File: config.mk
export PLATFORM = ihp-sg13g2
export DESIGN_NAME = nanov_mul_seq
export DESIGN_NICKNAME = d
export VERILOG_FILES = /design/src/rtl/nanov_mul_seq.sv
export SDC_FILE = /design/constraint.sdc
export NUM_CORES = 1
export LEC_CHECK = 0
export ABC_CLOCK_PERIOD_IN_PS = 2600
export BUFFER_PORTS_ARGS = -buffer_cell sg13g2_buf_2
export CELL_PAD_IN_SITES_DETAIL_PLACEMENT = 1
export CELL_PAD_IN_SITES_GLOBAL_PLACEMENT = 2
export CORE_ASPECT_RATIO = 2
export CORE_MARGIN = 22
export CORE_UTILIZATION = 23
export DETAILED_ROUTE_END_ITERATION = 6
export PLACE_DENSITY = 0.61
export SYNTH_ARGS = -nofsm -noshare
export SYNTH_HDL_FRONTEND = slang
export SYNTH_SLANG_ARGS = --single-unit
File: constraint.sdc
create_clock -name clk -period 2.6 [get_ports clk]
set_input_delay 0.52 -clock clk [delete_from_list [all_inputs] [get_ports clk]]
set_output_delay 0.52 -clock clk [all_outputs]
set_load 0.05 [all_outputs]
File: src/rtl/nanov_mul_seq.sv
// Self-sequencing shift-add multiplier for the nanoV datapath (MUL/MULH/MULHSU/MULHU).
// Retires one multiplier bit per cycle; the result is readable in parallel or shifted out LSB-first on d.
module nanov_mul_seq #(
    parameter int WIDTH      = 32,
    parameter int EARLY_EXIT = 1
) (
    input  logic             clk,
    input  logic             rstn,
    input  logic             start,
    input  logic [1:0]       op,
    input  logic [WIDTH-1:0] a,
    input  logic [WIDTH-1:0] b,
    output logic             busy,
    output logic             done,
    output logic [WIDTH-1:0] result,
    input  logic             read_out,
    output logic             d
);

    localparam int W2 = 2 * WIDTH;
    localparam int CW = $clog2(WIDTH + 1);

    typedef enum logic [1:0] {
        S_IDLE = 2'd0,
        S_MUL  = 2'd1,
        S_SIGN = 2'd2
    } state_t;

    state_t           state_q, state_d;
    logic [W2-1:0]    mcand_q, mcand_d;
    logic [W2-1:0]    accum_q, accum_d;
    logic [WIDTH-1:0] mplier_q, mplier_d;
    logic [WIDTH-1:0] result_q, result_d;
    logic [CW-1:0]    cnt_q, cnt_d;
    logic             neg_q, neg_d;
    logic             hi_q, hi_d;
    logic             done_q, done_d;

    logic             sa;
    logic             sb;
    logic [WIDTH-1:0] a_abs;
    logic [WIDTH-1:0] b_abs;
    logic [WIDTH-1:0] mplier_shr;
    logic             last_iter;
    logic [W2-1:0]    prod;

    // Operand signs and magnitudes; the most negative value negates to itself, which is
    // exactly its magnitude when read as unsigned.
    assign sa         = ((op == 2'b01) || (op == 2'b10)) ? a[WIDTH-1] : 1'b0;
    assign sb         = (op == 2'b01) ? b[WIDTH-1] : 1'b0;
    assign a_abs      = sa ? ('0 - a) : a;
    assign b_abs      = sb ? ('0 - b) : b;
    assign mplier_shr = mplier_q >> 1;
    assign last_iter  = (cnt_q == CW'(WIDTH - 1)) ||
                        ((EARLY_EXIT != 0) && (mplier_shr == '0));
    assign prod       = neg_q ? ('0 - accum_q) : accum_q;

    // State register
    always_ff @(posedge clk) begin
        if (!rstn) begin
            state_q <= S_IDLE;
        end else begin
            state_q <= state_d;
        end
    end

    // Next-state logic
    always_comb begin
        state_d = state_q;
        case (state_q)
            S_IDLE:  if (start) state_d = S_MUL;
            S_MUL:   if (last_iter) state_d = S_SIGN;
            S_SIGN:  state_d = S_IDLE;
            default: state_d = S_IDLE;
        endcase
    end

    // State-decoded outputs
    always_comb begin
        busy = 1'b0;
        case (state_q)
            S_MUL:   busy = 1'b1;
            S_SIGN:  busy = 1'b1;
            default: busy = 1'b0;
        endcase
    end

    // Datapath next-values
    always_comb begin
        mcand_d  = mcand_q;
        accum_d  = accum_q;
        mplier_d = mplier_q;
        result_d = result_q;
        cnt_d    = cnt_q;
        neg_d    = neg_q;
        hi_d     = hi_q;
        done_d   = 1'b0;
        case (state_q)
            S_IDLE: begin
                if (start) begin
                    mcand_d  = {{WIDTH{1'b0}}, a_abs};
                    mplier_d = b_abs;
                    accum_d  = '0;
                    neg_d    = sa ^ sb;
                    hi_d     = (op != 2'b00);
                    cnt_d    = '0;
                end else if (read_out && !done_q) begin
                    // Serial read-out is frozen during the done cycle so the fresh result is seen intact.
                    result_d = result_q >> 1;
                end
            end
            S_MUL: begin
                if (mplier_q[0]) begin
                    accum_d = accum_q + mcand_q;
                end
                mcand_d  = mcand_q << 1;
                mplier_d = mplier_shr;
                cnt_d    = cnt_q + CW'(1);
            end
            S_SIGN: begin
                result_d = hi_q ? prod[W2-1:WIDTH] : prod[WIDTH-1:0];
                done_d   = 1'b1;
            end
            default: begin
                done_d = 1'b0;
            end
        endcase
    end

    // Datapath registers
    always_ff @(posedge clk) begin
        if (!rstn) begin
            mcand_q  <= '0;
            accum_q  <= '0;
            mplier_q <= '0;
            result_q <= '0;
            cnt_q    <= '0;
            neg_q    <= 1'b0;
            hi_q     <= 1'b0;
            done_q   <= 1'b0;
        end else begin
            mcand_q  <= mcand_d;
            accum_q  <= accum_d;
            mplier_q <= mplier_d;
            result_q <= result_d;
            cnt_q    <= cnt_d;
            neg_q    <= neg_d;
            hi_q     <= hi_d;
            done_q   <= done_d;
        end
    end

    assign done   = done_q;
    assign result = result_q;
    assign d      = result_q[0];

endmodule

======== After elaboration in Yosys (flattened, before gate mapping) ========
Cells that the tools add are included.
word-level totals
  register bits ........................... 203
  input port bits ......................... 70
cells by class
  bitwise gates (word level) .............. 1
  equal/unequal tests ..................... 10
  mux-type cells .......................... 23
  add/subtract/negate cells ............... 5
  reduce and logical (&&, ||, !) cells .... 15
operators by type and width
  kind                     number
  $mux W64                 4
  $pmux W64 S2             2
  $mux W32                 6
  $pmux W32 S2             2
  $add A64 B64 Y64         1
  $sub A1 B32 Y32 const A  2
  $sub A1 B64 Y64 const A  1
  $logic_not A32 Y1        1
  $pmux W6 S2              1
  $ne A2 B2 Y1 const B     5
  $add A6 B1 Y6 const B    1
  $eq A6 B5 Y1 const B     1
  $mux W6                  1
  $reduce_and A2 Y1        3
  $reduce_and A3 Y1        2
  $reduce_bool A2 Y1       3
  $eq A2 B1 Y1 const B     2
  $eq A2 B2 Y1 const B     2
  $mux W1                  4
  $mux W2                  2
  $pmux W2 S2              1
  $logic_not A2 Y1         1
  $logic_or A1 B1 Y1       2
  $reduce_or A2 Y1         1
  3 further kinds          3

======== Logic depth before layout (Yosys ltp) ========
Gate-level depths: netlist of run 1.
  depth after elaboration ................. 6
  mapped depth ............................ 20
  mapped depth without buffers ............ 13

======== Least setup slack after synthesis of run 1 ========
Ideal clock, no wire load.
  path kind ............................... in2reg
  from .................................... in b[1]
  to ...................................... reg mplier_q[31]
  arrival ................................. 2470 ps
  cell stages on the path ................. 16
  buffers on the path ..................... 3
  setup slack ............................. 4 ps
  setup time .............................. 126 ps
  cells stage by stage .................... or4_1 buf_1 nor4_2 nand4_1 nor4_2 nand2b_2 or2_1 buf_2 or4_1 buf_4 nand2b_2 or4_1 or2_1 o21ai_1 nand3_1 a21oi_1
on the way
  cells in the longest elaborated chain, start to end .. 4
RTL lines
  what                  line  text
  from (decl)           12    input logic [WIDTH-1:0] b,
  $sub A1 B32 Y32       52    assign b_abs = sb ? ('0 - b) : b;
  $mux W32              52
  $mux W32              100   if (start) begin
  $pmux W32 S2          98    case (state_q)
  to (signal assigned)  144   mplier_q <= mplier_d;
  to (decl)             32    logic [WIDTH-1:0] mplier_q, mplier_d;
Every way passes these cells. The select of a mux whose other input is x is not followed.
A chain may end at the register's enable or synchronous reset.

======== Worst setup path in the final report of run 1 ========
  from .................................... reg accum_q[16]
  to ...................................... reg accum_q[51]
on the way
  cells in the longest elaborated chain, start to end .. 3
RTL lines
  what                    line  text
  from (decl)             31    logic [W2-1:0] accum_q, accum_d;
  from (signal assigned)  143   accum_q <= accum_d;
  $add A64 B64 Y64        114   accum_d = accum_q + mcand_q;
  $mux W64                113   if (mplier_q[0]) begin
  $pmux W64 S2            98
Every way passes these cells. The select of a mux whose other input is x is not followed.

==> metrics.csv, run 1 <==
metric;value;unit
status;finished, final reports clean;
clkSinkCount;203;
fillers;9815;
vias_per_cell;6.198;
gp_congestion;0.5088;
syn_area_per_cell;12.86;µm²
setup_tns;0;ps
root_buffer;buf_16;
htreeDepth;2;
routed_wl;92.84;mm
p_per_area;278.2;nW/µm²
seq_power_share;48.2;%
power_leakage;5744;nW
antenna_found_initial;0;
synth_area_leaders;dfrbpq_1, o21ai_1, buf_1;
clock_latency;280;ps
clkSlewWorstSetupHoldPaths;30;ps
io_buffers;104;
grt_pass1_wl;135.0;mm
drive_above_1_share;8.962;%
synth_top_cell_area_share;33.31;%
worstMarginPinSlew;597.7;ps
drv_cap;0;
routed-via-count;17080;
ios;105;
maxSlewHeadroom;76.16;%
comb_power_share;20.6;%
area_delta_synth_final;16.30;%
multi_input_area;16760;µm²
drt_iter0_drc;966;
setup_violations;0;
fin_crit;2486;ps
cp_slowest_cell;nand3b_1;
fin_area;34730;µm²
hpwlAfterDp;78.26;mm
ys_ff_latch;203;
synth_top_cell_by_area;dfrbpq_1;
crit_fanout;6;
cts_tree;built;
crit_arrival;2630;ps
grt_max_degree;9;
die-height;553.5;µm
yosysUniqueCellTypes;36;
gr-usage-all-layers;7.245;%
drv_fanout;0;
nets;2825;
rows;134;
finalCritPeriodShare;95.63;%
internal_power;0.007121;W
synth.yosys.seq_area_share;33.31;%
die_x;298.8;µm
antenna_cells;0;
hold_violations;0;
core;128900;µm²
cts_max_path_buffers;3;
ff_latch_area;9965;µm²
worst_setup_path_start_kind;flop;
hold_class;reg2reg;
netlist_instances;2321;
syn_area;29860;µm²
place_area;32790;µm²
ir_drop;0.03489;V
dieArea;165400;µm²
wl_per_cell;33.69;µm
initial_core_util;23.17;%
critPathCaptureType;flop;
rsz0062_at_grt;yes;
clkPwrFrac;31.1;%
p_sw_share;26.22;%
finalClockSkew;12.22;ps
drtAntennaViolNets;0;
p_switching;0.002533;W
slew_violations;0;
grt.overflow.total;0;
numCtsBuffers;31;
total_power;0.009660;W
taps;0;
crit_chain;buf_2, a22oi_1, or3_1, a221oi_1, nand3b_1, and2_1, o21ai_1, nand3b_1, buf_8, buf_8, a221oi_1, nor2_1, o21ai_1, buf_1, xor2_1, a21o_1, a21o_1;
dr.pass1.iters;5;
crit_type;reg2reg;
drc;0;
grt_pass1_vias;17080;
ys_warn_count;1;
finish.utilization;26.95;%
max_stage_delay;190;ps
fmax;402.2;MHz
cp.required;2750;ps
synth_stat cells:
| master | instances |
|---|---|
| a21o_1 | 49 |
| a21oi_1 | 196 |
| a21oi_2 | 5 |
| a221oi_1 | 82 |
| a22oi_1 | 64 |
| and2_1 | 43 |
| and3_1 | 7 |
| and4_1 | 4 |
| buf_1 | 250 |
| buf_2 | 40 |
| buf_4 | 14 |
| buf_8 | 2 |
| dfrbpq_1 | 203 |
| inv_1 | 158 |
| mux2_1 | 12 |
| nand2_1 | 201 |
| nand2_2 | 1 |
| nand2b_1 | 22 |
| nand2b_2 | 2 |
| nand3_1 | 77 |
| nand3b_1 | 23 |
| nand4_1 | 25 |
| nor2_1 | 239 |
| nor2_2 | 1 |
| nor2b_1 | 15 |
| nor3_1 | 66 |
| nor3_2 | 2 |
| nor4_1 | 23 |
| nor4_2 | 10 |
| o21ai_1 | 220 |
| or2_1 | 39 |
| or3_1 | 30 |
| or4_1 | 8 |
| tiehi | 1 |
| xnor2_1 | 114 |
| xor2_1 | 73 |
flip-flops by register name (all words and copies together), names as in the netlist:
register	count
accum_q	64
cnt_q	6
done	1
hi_q	1
mcand_q	64
mplier_q	32
neg_q	1
result	32
state_q	2
logic make-up after synthesis:
family,Yosys count,share of synthesized area [%]
other,1,0.02431
AND/OR/NAND/NOR,838,24.55
AO/OA/AOI/OAI,616,21.28
buffers and inverters,464,11.01
multiplexers,12,0.7293
flip-flops,203,33.31
XOR/XNOR,187,9.092
path summary, 6_finish.rpt:
| check | depth (start not counted) | from | slack (ps) | end |
|---|---|---|---|---|
| worst min register to register | 1 | cnt_q[0]$_SDFFE_PN0P_ | 310 | cnt_q[0]$_SDFFE_PN0P_ |
| worst max-delay path | 17 | accum_q[16]$_SDFFE_PN0P_ | 110 | accum_q[51]$_SDFFE_PN0P_ |
| worst min-delay path | 1 | cnt_q[0]$_SDFFE_PN0P_ | 310 | cnt_q[0]$_SDFFE_PN0P_ |
| worst max register to register | 17 | accum_q[16]$_SDFFE_PN0P_ | 110 | accum_q[51]$_SDFFE_PN0P_ |
cell usage in the layout (no fill, tap or decap), drive strengths merged:
cell	n
nand2	202
xor2	73
inv	158
tiehi	203
nor2b	15
or4	8
nor3	68
a22oi	64
or3	30
nand4	25
o21ai	220
a221oi	82
nor2	240
and4	4
or2	39
nand3b	23
a21o	49
xnor2	114
a21oi	201
and3	7
dfrbpq	203
mux2	12
nand3	77
nand2b	24
nor4	33
buf	539
and2	43
cell type report:
class	instances	area share (%)
Sequential cell	203	28.70
Tie cell	203	4.243
Multi-Input combinational cell	1653	48.25
Inverter	158	2.477
Clock buffer	34	4.441
Timing Repair Buffer	505	11.89
power groups by stage:
stage | combinational (W) | clock [W] | sequential, W
after floorplan | 0.00131 | 0 | 0.00464
after global placement | 0.00195 | 0 | 0.00469
after detailed placement | 0.00199 | 0 | 0.00469
after CTS | 0.00200 | 0.00305 | 0.00466
after global routing | 0.00223 | 0.00317 | 0.00468
final | 0.00199 | 0.00301 | 0.00466
critical path, delay by kind of cell (launching register included):
kind            cells  cell delay, ps
simple gates        5             690
buf+inv             4             480
xor+xnor            1             120
compound gates      7             900
flops               1             180
metal layers:
metal   vias up  global-route usage, %  wire (µm)
Metal3      363                  8.602      31500
Metal2     8060                  20.87      56290
Metal5        -                      0          0
Metal1     8659                      -          -
Metal4        0                 0.9276       5052
metrics by stage:
stage / instances / worst slack, ps / hold slack (ps)
3_5_place_dp: 2696 / -116.2 / 302.0
4_1_cts: 2732 / 7.865 / 306.1
5_1_grt: 2756 / -50.63 / 318.7
2_1_floorplan: 2523 / 3.906 / 273.4
3_3_place_gp: 2696 / -161.8 / 286.6
6_report: 2756 / 113.7 / 306.0
timing repair:
action / CTS / global route
endpoints found under the setup margin: 3 / 25
gates resized for setup: 0 / 39
pin swaps: 1 / 44
setup buffers: 2 / 24
hold buffers: 0 / 0
Note: power is estimated with default switching activity, not from simulation.
==> run 2: changes to the inputs <==
--- a/config.mk
+++ b/config.mk
@@ -5,6 +5,7 @@
 export SDC_FILE = /design/constraint.sdc
 export NUM_CORES = 1
 export LEC_CHECK = 0
+export ABC_AREA = 1
 export ABC_CLOCK_PERIOD_IN_PS = 2600
 export BUFFER_PORTS_ARGS = -buffer_cell sg13g2_buf_2
 export CELL_PAD_IN_SITES_DETAIL_PLACEMENT = 1
@@ -12,8 +13,9 @@
 export CORE_ASPECT_RATIO = 2
 export CORE_MARGIN = 22
 export CORE_UTILIZATION = 23
+export CTS_CLUSTER_DIAMETER = 60
 export DETAILED_ROUTE_END_ITERATION = 6
-export PLACE_DENSITY = 0.61
+export PLACE_DENSITY = 0.63
 export SYNTH_ARGS = -nofsm -noshare
 export SYNTH_HDL_FRONTEND = slang
 export SYNTH_SLANG_ARGS = --single-unit
==> metrics.csv, run 2 <==
metric;value;unit
antenna_found_initial;0;
gp_congestion;0.5096;
setup_violations;86;
slew_violations;0;
finalCritPeriodShare;144.2;%
nets;3203;
synth_top_flop_cell;dfrbpq_1;
dr.pass1.iters;5;
ys_warn_count;1;
busiest_layer;Metal2;
grt.overflow.total;0;
yosysUniqueCellTypes;32;
numCtsBuffers;41;
rows;129;
synth_area_leaders;dfrbpq_1, nand2_1, a21oi_1;
violations;setup timing;
reg.largest.list;accum_q: 64 flops, mcand_q: 64 flops;
cp.required;2750;ps
pre_cts_ws;-1008;ps
status;complete, but fails checks;
synth.yosys.seq_area_share;35.89;%
routed-via-count;17600;
ys_ff_latch;203;
synth_top_cell_by_area;dfrbpq_1;
syn_area_per_cell;12.14;µm²
grt_use_metal4;0.7787;%
synth-compound-area-share;20.79;%
final_cell_mix;buf_1, nand2_1, nor2_1;
core;119600;µm²
ios;105;
max_stage_delay;180;ps
crit_type;reg2reg;
setup_tns;-53630;ps
clkSlewWorstSetupHoldPaths;20;ps
cp_slowest_cell;dfrbpq_2;
muxShareOfSynthArea;0;%
cts_max_path_buffers;3;
root_buffer;buf_16;
ctsHoldBuffers;0;
synth_commonest_cells;nand2_1, a21oi_1, nor2_1;
final_cell_count_no_fill;3148;
grtUsagemetal2;22.38;%
finalClockSkew;8.862;ps
drv_cap;0;
p_sw_share;24.42;%
clock_latency;280;ps
total_power;0.01057;W
io_buffers;104;
fin_ws;-1149;ps
synth_top_cell_area_share;35.89;%
drive_above_1_share;14.96;%
fin_crit;3749;ps
area_delta_synth_final;34.70;%
final_common_cell;buf_1;
critPathCaptureType;flop;
vias_per_cell;5.590;
antenna_cells;0;
fmax;266.8;MHz
htreeDepth;3;
clkPwrFrac;37.1;%
hold_violations;0;
hpwlAfterDp;68.94;mm
grt_pass1_wl;136.2;mm
synth_comb_area_leader;simple AND/OR/NAND/NOR gates;
p_switching;0.002581;W
clkSinkCount;203;
yosys.cell_count.top_type;nand2_1;
crit_arrival;3900;ps
ir_drop;0.006974;V
gr-usage-all-layers;7.725;%
cts_tree;built;
p_per_area;283.2;nW/µm²
dieArea;154800;µm²
drv_fanout;0;
routed_wl;89.25;mm
seq_power_share;43.9;%
drc;0;
netlist_instances;2283;
grt_max_degree;9;
rsz0062_at_grt;yes;
worst_setup_path_start_kind;flop;
drtAntennaViolNets;0;
initial_core_util;23.17;%
use_metal3;9.257;%
maxSlewHeadroom;84.88;%
wl_per_cell;28.35;µm
comb_power_share;19.0;%
die-height;534.9;µm
crit_fanout;3;
power_leakage;5005;nW
internal_power;0.007983;W
die_x;289.4;µm
grt_pass1_vias;18230;
place_inst;2849;
worstMarginPinSlew;379.1;ps
hold_class;reg2reg;
taps;0;
drt_iter0_drc;937;
synth_xor_area_share;5.239;%
synth_simple_gate_area_share;28.66;%
syn_area;27710;µm²
## run 2: changes by cell type after synthesis, sizes merged, moves of 47 or more
cell,delta
a221oi,-77
nand2,+176
a21oi,+73
inv,+70
buf,-137
xor2,-47
## run 2: power by group through the flow
stage                     clock, W  sequential (W)  combinational, W
after floorplan                  0         0.00471          0.000971
after global placement           0         0.00468           0.00172
after detailed placement         0         0.00468           0.00176
after CTS                  0.00398         0.00465           0.00194
after global routing       0.00411         0.00467           0.00226
final                      0.00392         0.00464           0.00201
## run 2: layout make-up
class                   instances  area (µm²)
clock buffers                  49        2179
inverters                     228        1308
clock inverters                 9       63.50
tie cells                     203        1473
flip-flops and latches        203        9952
fillers                      9221       82280
multi-input cells            1682       15890
repair buffers                774        6463
## run 2: path summary, 6_finish.rpt
path | startpoint | to | slack (ps) | cells after the start
worst max register to register | accum_q[1]$_SDFFE_PN0P_ | result[31]$_SDFFE_PN0P_ | -1150 | 41
worst min-delay path | cnt_q[3]$_SDFFE_PN0P_ | cnt_q[3]$_SDFFE_PN0P_ | 300 | 2
worst max-delay path | accum_q[1]$_SDFFE_PN0P_ | result[31]$_SDFFE_PN0P_ | -1150 | 41
worst min register to register | cnt_q[3]$_SDFFE_PN0P_ | cnt_q[3]$_SDFFE_PN0P_ | 300 | 2
## run 2: per-layer routing
| metal | vias up | wire (µm) |
|---|---|---|
| Metal5 | - | 0 |
| Metal4 | 0 | 4097 |
| Metal3 | 392 | 30520 |
| Metal2 | 8032 | 54630 |
| Metal1 | 9172 | - |
## run 2: logic make-up (layout without fill, tap and decap cells)
family          count (synthesis)  after routing
simple gates                  975            975
compound gates                607            607
buf+inv                       397           1060
flops                         203            203
xor+xnor                      100            100
other cells                     1            203
## run 2: metrics by stage
step                      cell area (µm²)  hold WS (ps)  util (%)
after floorplan                     29400         268.4         -
after global placement              32190         280.8     26.91
after detailed placement            32190         294.1     26.91
after CTS                           37140         301.7     31.05
after global routing                37320         322.6     31.21
final                               37320         301.3     31.21
## run 2: repair_timing
action,4_1_cts,5_1_grt
setup buffers,327,91
pin swaps,33,85
hold endpoints to repair,0,0
resized for setup,86,169
setup endpoints to repair,80,101
## run 2: worst max-delay path: cells and delay by family (launching register included)
| family | cells | cell delay, ps |
|---|---|---|
| AO/OA/AOI/OAI | 1 | 130 |
| buffers and inverters | 7 | 560 |
| flip-flops | 1 | 180 |
| AND/OR/NAND/NOR | 33 | 2760 |
==> run 3: changes to the inputs <==
--- a/config.mk
+++ b/config.mk
@@ -5,7 +5,6 @@
 export SDC_FILE = /design/constraint.sdc
 export NUM_CORES = 1
 export LEC_CHECK = 0
-export ABC_AREA = 1
 export ABC_CLOCK_PERIOD_IN_PS = 2600
 export BUFFER_PORTS_ARGS = -buffer_cell sg13g2_buf_2
 export CELL_PAD_IN_SITES_DETAIL_PLACEMENT = 1
@@ -15,7 +14,8 @@
 export CORE_UTILIZATION = 23
 export CTS_CLUSTER_DIAMETER = 60
 export DETAILED_ROUTE_END_ITERATION = 6
-export PLACE_DENSITY = 0.63
+export PLACE_DENSITY = 0.61
+export SETUP_SLACK_MARGIN = 0.02
 export SYNTH_ARGS = -nofsm -noshare
 export SYNTH_HDL_FRONTEND = slang
 export SYNTH_SLANG_ARGS = --single-unit
==> metrics.csv, run 3 (synthesized netlist as in run 1, its figures left out) <==
metric;value;unit
io_buffers;104;
numCtsBuffers;38;
core;128900;µm²
final_cell_count_no_fill;2809;
cp.required;2760;ps
final_cell_mix;buf_1, nor2_1, o21ai_1;
finish.utilization;27.50;%
hp-start;result[24]$_SDFFE_PN0P_;
dr.pass1.iters;5;
ir_drop;0.005845;V
power_leakage;5711;nW
dieArea;165400;µm²
critPathCaptureType;flop;
place_area;32570;µm²
die-height;553.5;µm
ctsHoldBuffers;0;
crit_type;reg2reg;
slew_violations;0;
cts_max_path_buffers;3;
root_buffer;buf_16;
routed-via-count;17460;
initial_core_util;23.17;%
timing.rr.start;accum_q[1]$_SDFFE_PN0P_;
taps;0;
drc;0;
p_per_area;293.0;nW/µm²
area_delta_synth_final;18.70;%
clkSlewWorstSetupHoldPaths;20;ps
place_inst;2678;
antenna_found_initial;0;
drive_above_1_share;10.00;%
rsz0062_at_grt;yes;
grt.overflow.total;0;
drv_fanout;0;
hold_violations;0;
hpwlAfterDp;78.08;mm
finalCritPeriodShare;100.4;%
antenna_cells;0;
fmax;383.1;MHz
worstMarginPinSlew;537.9;ps
fin_crit;2610;ps
fin_ws;-10.07;ps
r2r_cells;16;
ios;105;
nets;2865;
worst_setup_path_start_kind;flop;
drt_iter0_drc;1062;
fillers;9851;
status;complete, but fails checks;
ff_latch_area;9976;µm²
final_common_cell;buf_1;
cts_tree;built;
rows;134;
clkSinkCount;203;
vias_per_cell;6.215;
drv_cap;0;
setup_violations;1;
reg.largest.list;accum_q: 64 flops, mcand_q: 64 flops;
drtAntennaViolNets;0;
multi_input_area;16770;µm²
grt_max_degree;9;
gp_congestion;0.5297;
clock_latency;290;ps
regToRegEndpoint;accum_q[32]$_SDFFE_PN0P_;
grt_pass1_vias;17170;
maxSlewHeadroom;78.55;%
routed_wl;94.00;mm
fin_area;35440;µm²
hold_class;reg2reg;
grt_pass1_wl;135.7;mm
finalClockSkew;12.08;ps
gr-usage-all-layers;7.388;%
holdWs;314.3;ps
htreeDepth;3;
total_power;0.01038;W
die_x;298.8;µm
crit_fanout;6;
min_to;result[24]$_SDFFE_PN0P_;
wl_per_cell;33.46;µm
holdPathStages;2;
crit_arrival;2770;ps
r2r_slack;-10;ps
violations;setup timing;
==> run 3: cell types whose count changed in the layout (fill, tap and decap cells not counted), moves of 46 or more <==
cell / before / now
nand2_2: 112 / 3
xor2_1: 26 / 73
a221oi_1: 5 / 82
a21oi_1: 236 / 187
inv_1: 208 / 162
buf_1: 584 / 372
nand2_1: 266 / 199
==> run 3: final cells by class <==
cell class              count  area share [%]
multi-input cells        1653           47.31
flip-flops and latches    203           28.15
tie cells                 203           4.157
inverters                 158           2.432
repair buffers            538           12.26
clock inverters            10          0.1894
clock buffers              44           5.508
==> run 3: repair_timing <==
item,in CTS,in global routing
setup buffers,37,48
resized for setup,6,57
setup endpoints to repair,4,45
pin swaps,13,70
endpoints found under the hold margin,0,0
==> run 3: layer usage <==
metal | track usage [%] | vias to the layer above | wire length, µm | share of wire, %
Metal1 | - | 8771 | - | -
Metal2 | 21.77 | 8225 | 57590 | 61
Metal3 | 8.713 | 459 | 31320 | 33
Metal4 | 0.5426 | 2 | 5085 | 5.4
Metal5 | 0 | - | 3 | 0.0032
==> run 3: worst max-delay path, stage by stage (launching register included) <==
cell,delay (ps)
dfrbpq_2,210
a22oi_1,90
o21ai_1,170
buf_2,150
a21oi_2,90
buf_2,100
o21ai_1,230
a21oi_2,140
a221oi_1,220
buf_4,170
o21ai_1,160
nand3_1,100
a21oi_2,90
a21oi_2,190
a21o_1,130
nand4_1,120
mux2_1,150
==> run 3: worst max-delay path by stage <==
stage	start	slack, ps	cells past startpoint	to
floorplan	b[1]	20	16	mplier_q[31]$_SDFFE_PN0P_
global placement	a[1]	-120	15	mcand_q[29]$_SDFFE_PN0P_
detailed placement	b[1]	-80	16	mplier_q[25]$_SDFFE_PN0P_
CTS	accum_q[1]$_SDFFE_PN0P_	20	15	accum_q[32]$_SDFFE_PN0P_
global route	accum_q[1]$_SDFFE_PN0P_	-130	16	accum_q[32]$_SDFFE_PN0P_
finish	accum_q[1]$_SDFFE_PN0P_	-10	16	accum_q[32]$_SDFFE_PN0P_
==> run 3: per-stage QoR <==
step           TNS [ps]  setup slack (ps)
2_1_floorplan         0             16.38
5_1_grt           -1092            -133.9
4_1_cts               0             24.51
3_3_place_gp     -650.5            -120.5
6_report         -10.07            -10.07
3_5_place_dp     -559.0            -76.03
==> run 3: report_power, final <==
group          switching [W]  internal [W]
clock network        0.00120       0.00242
logic                0.00134      0.000760
registers           0.000145       0.00451
total                0.00268       0.00770
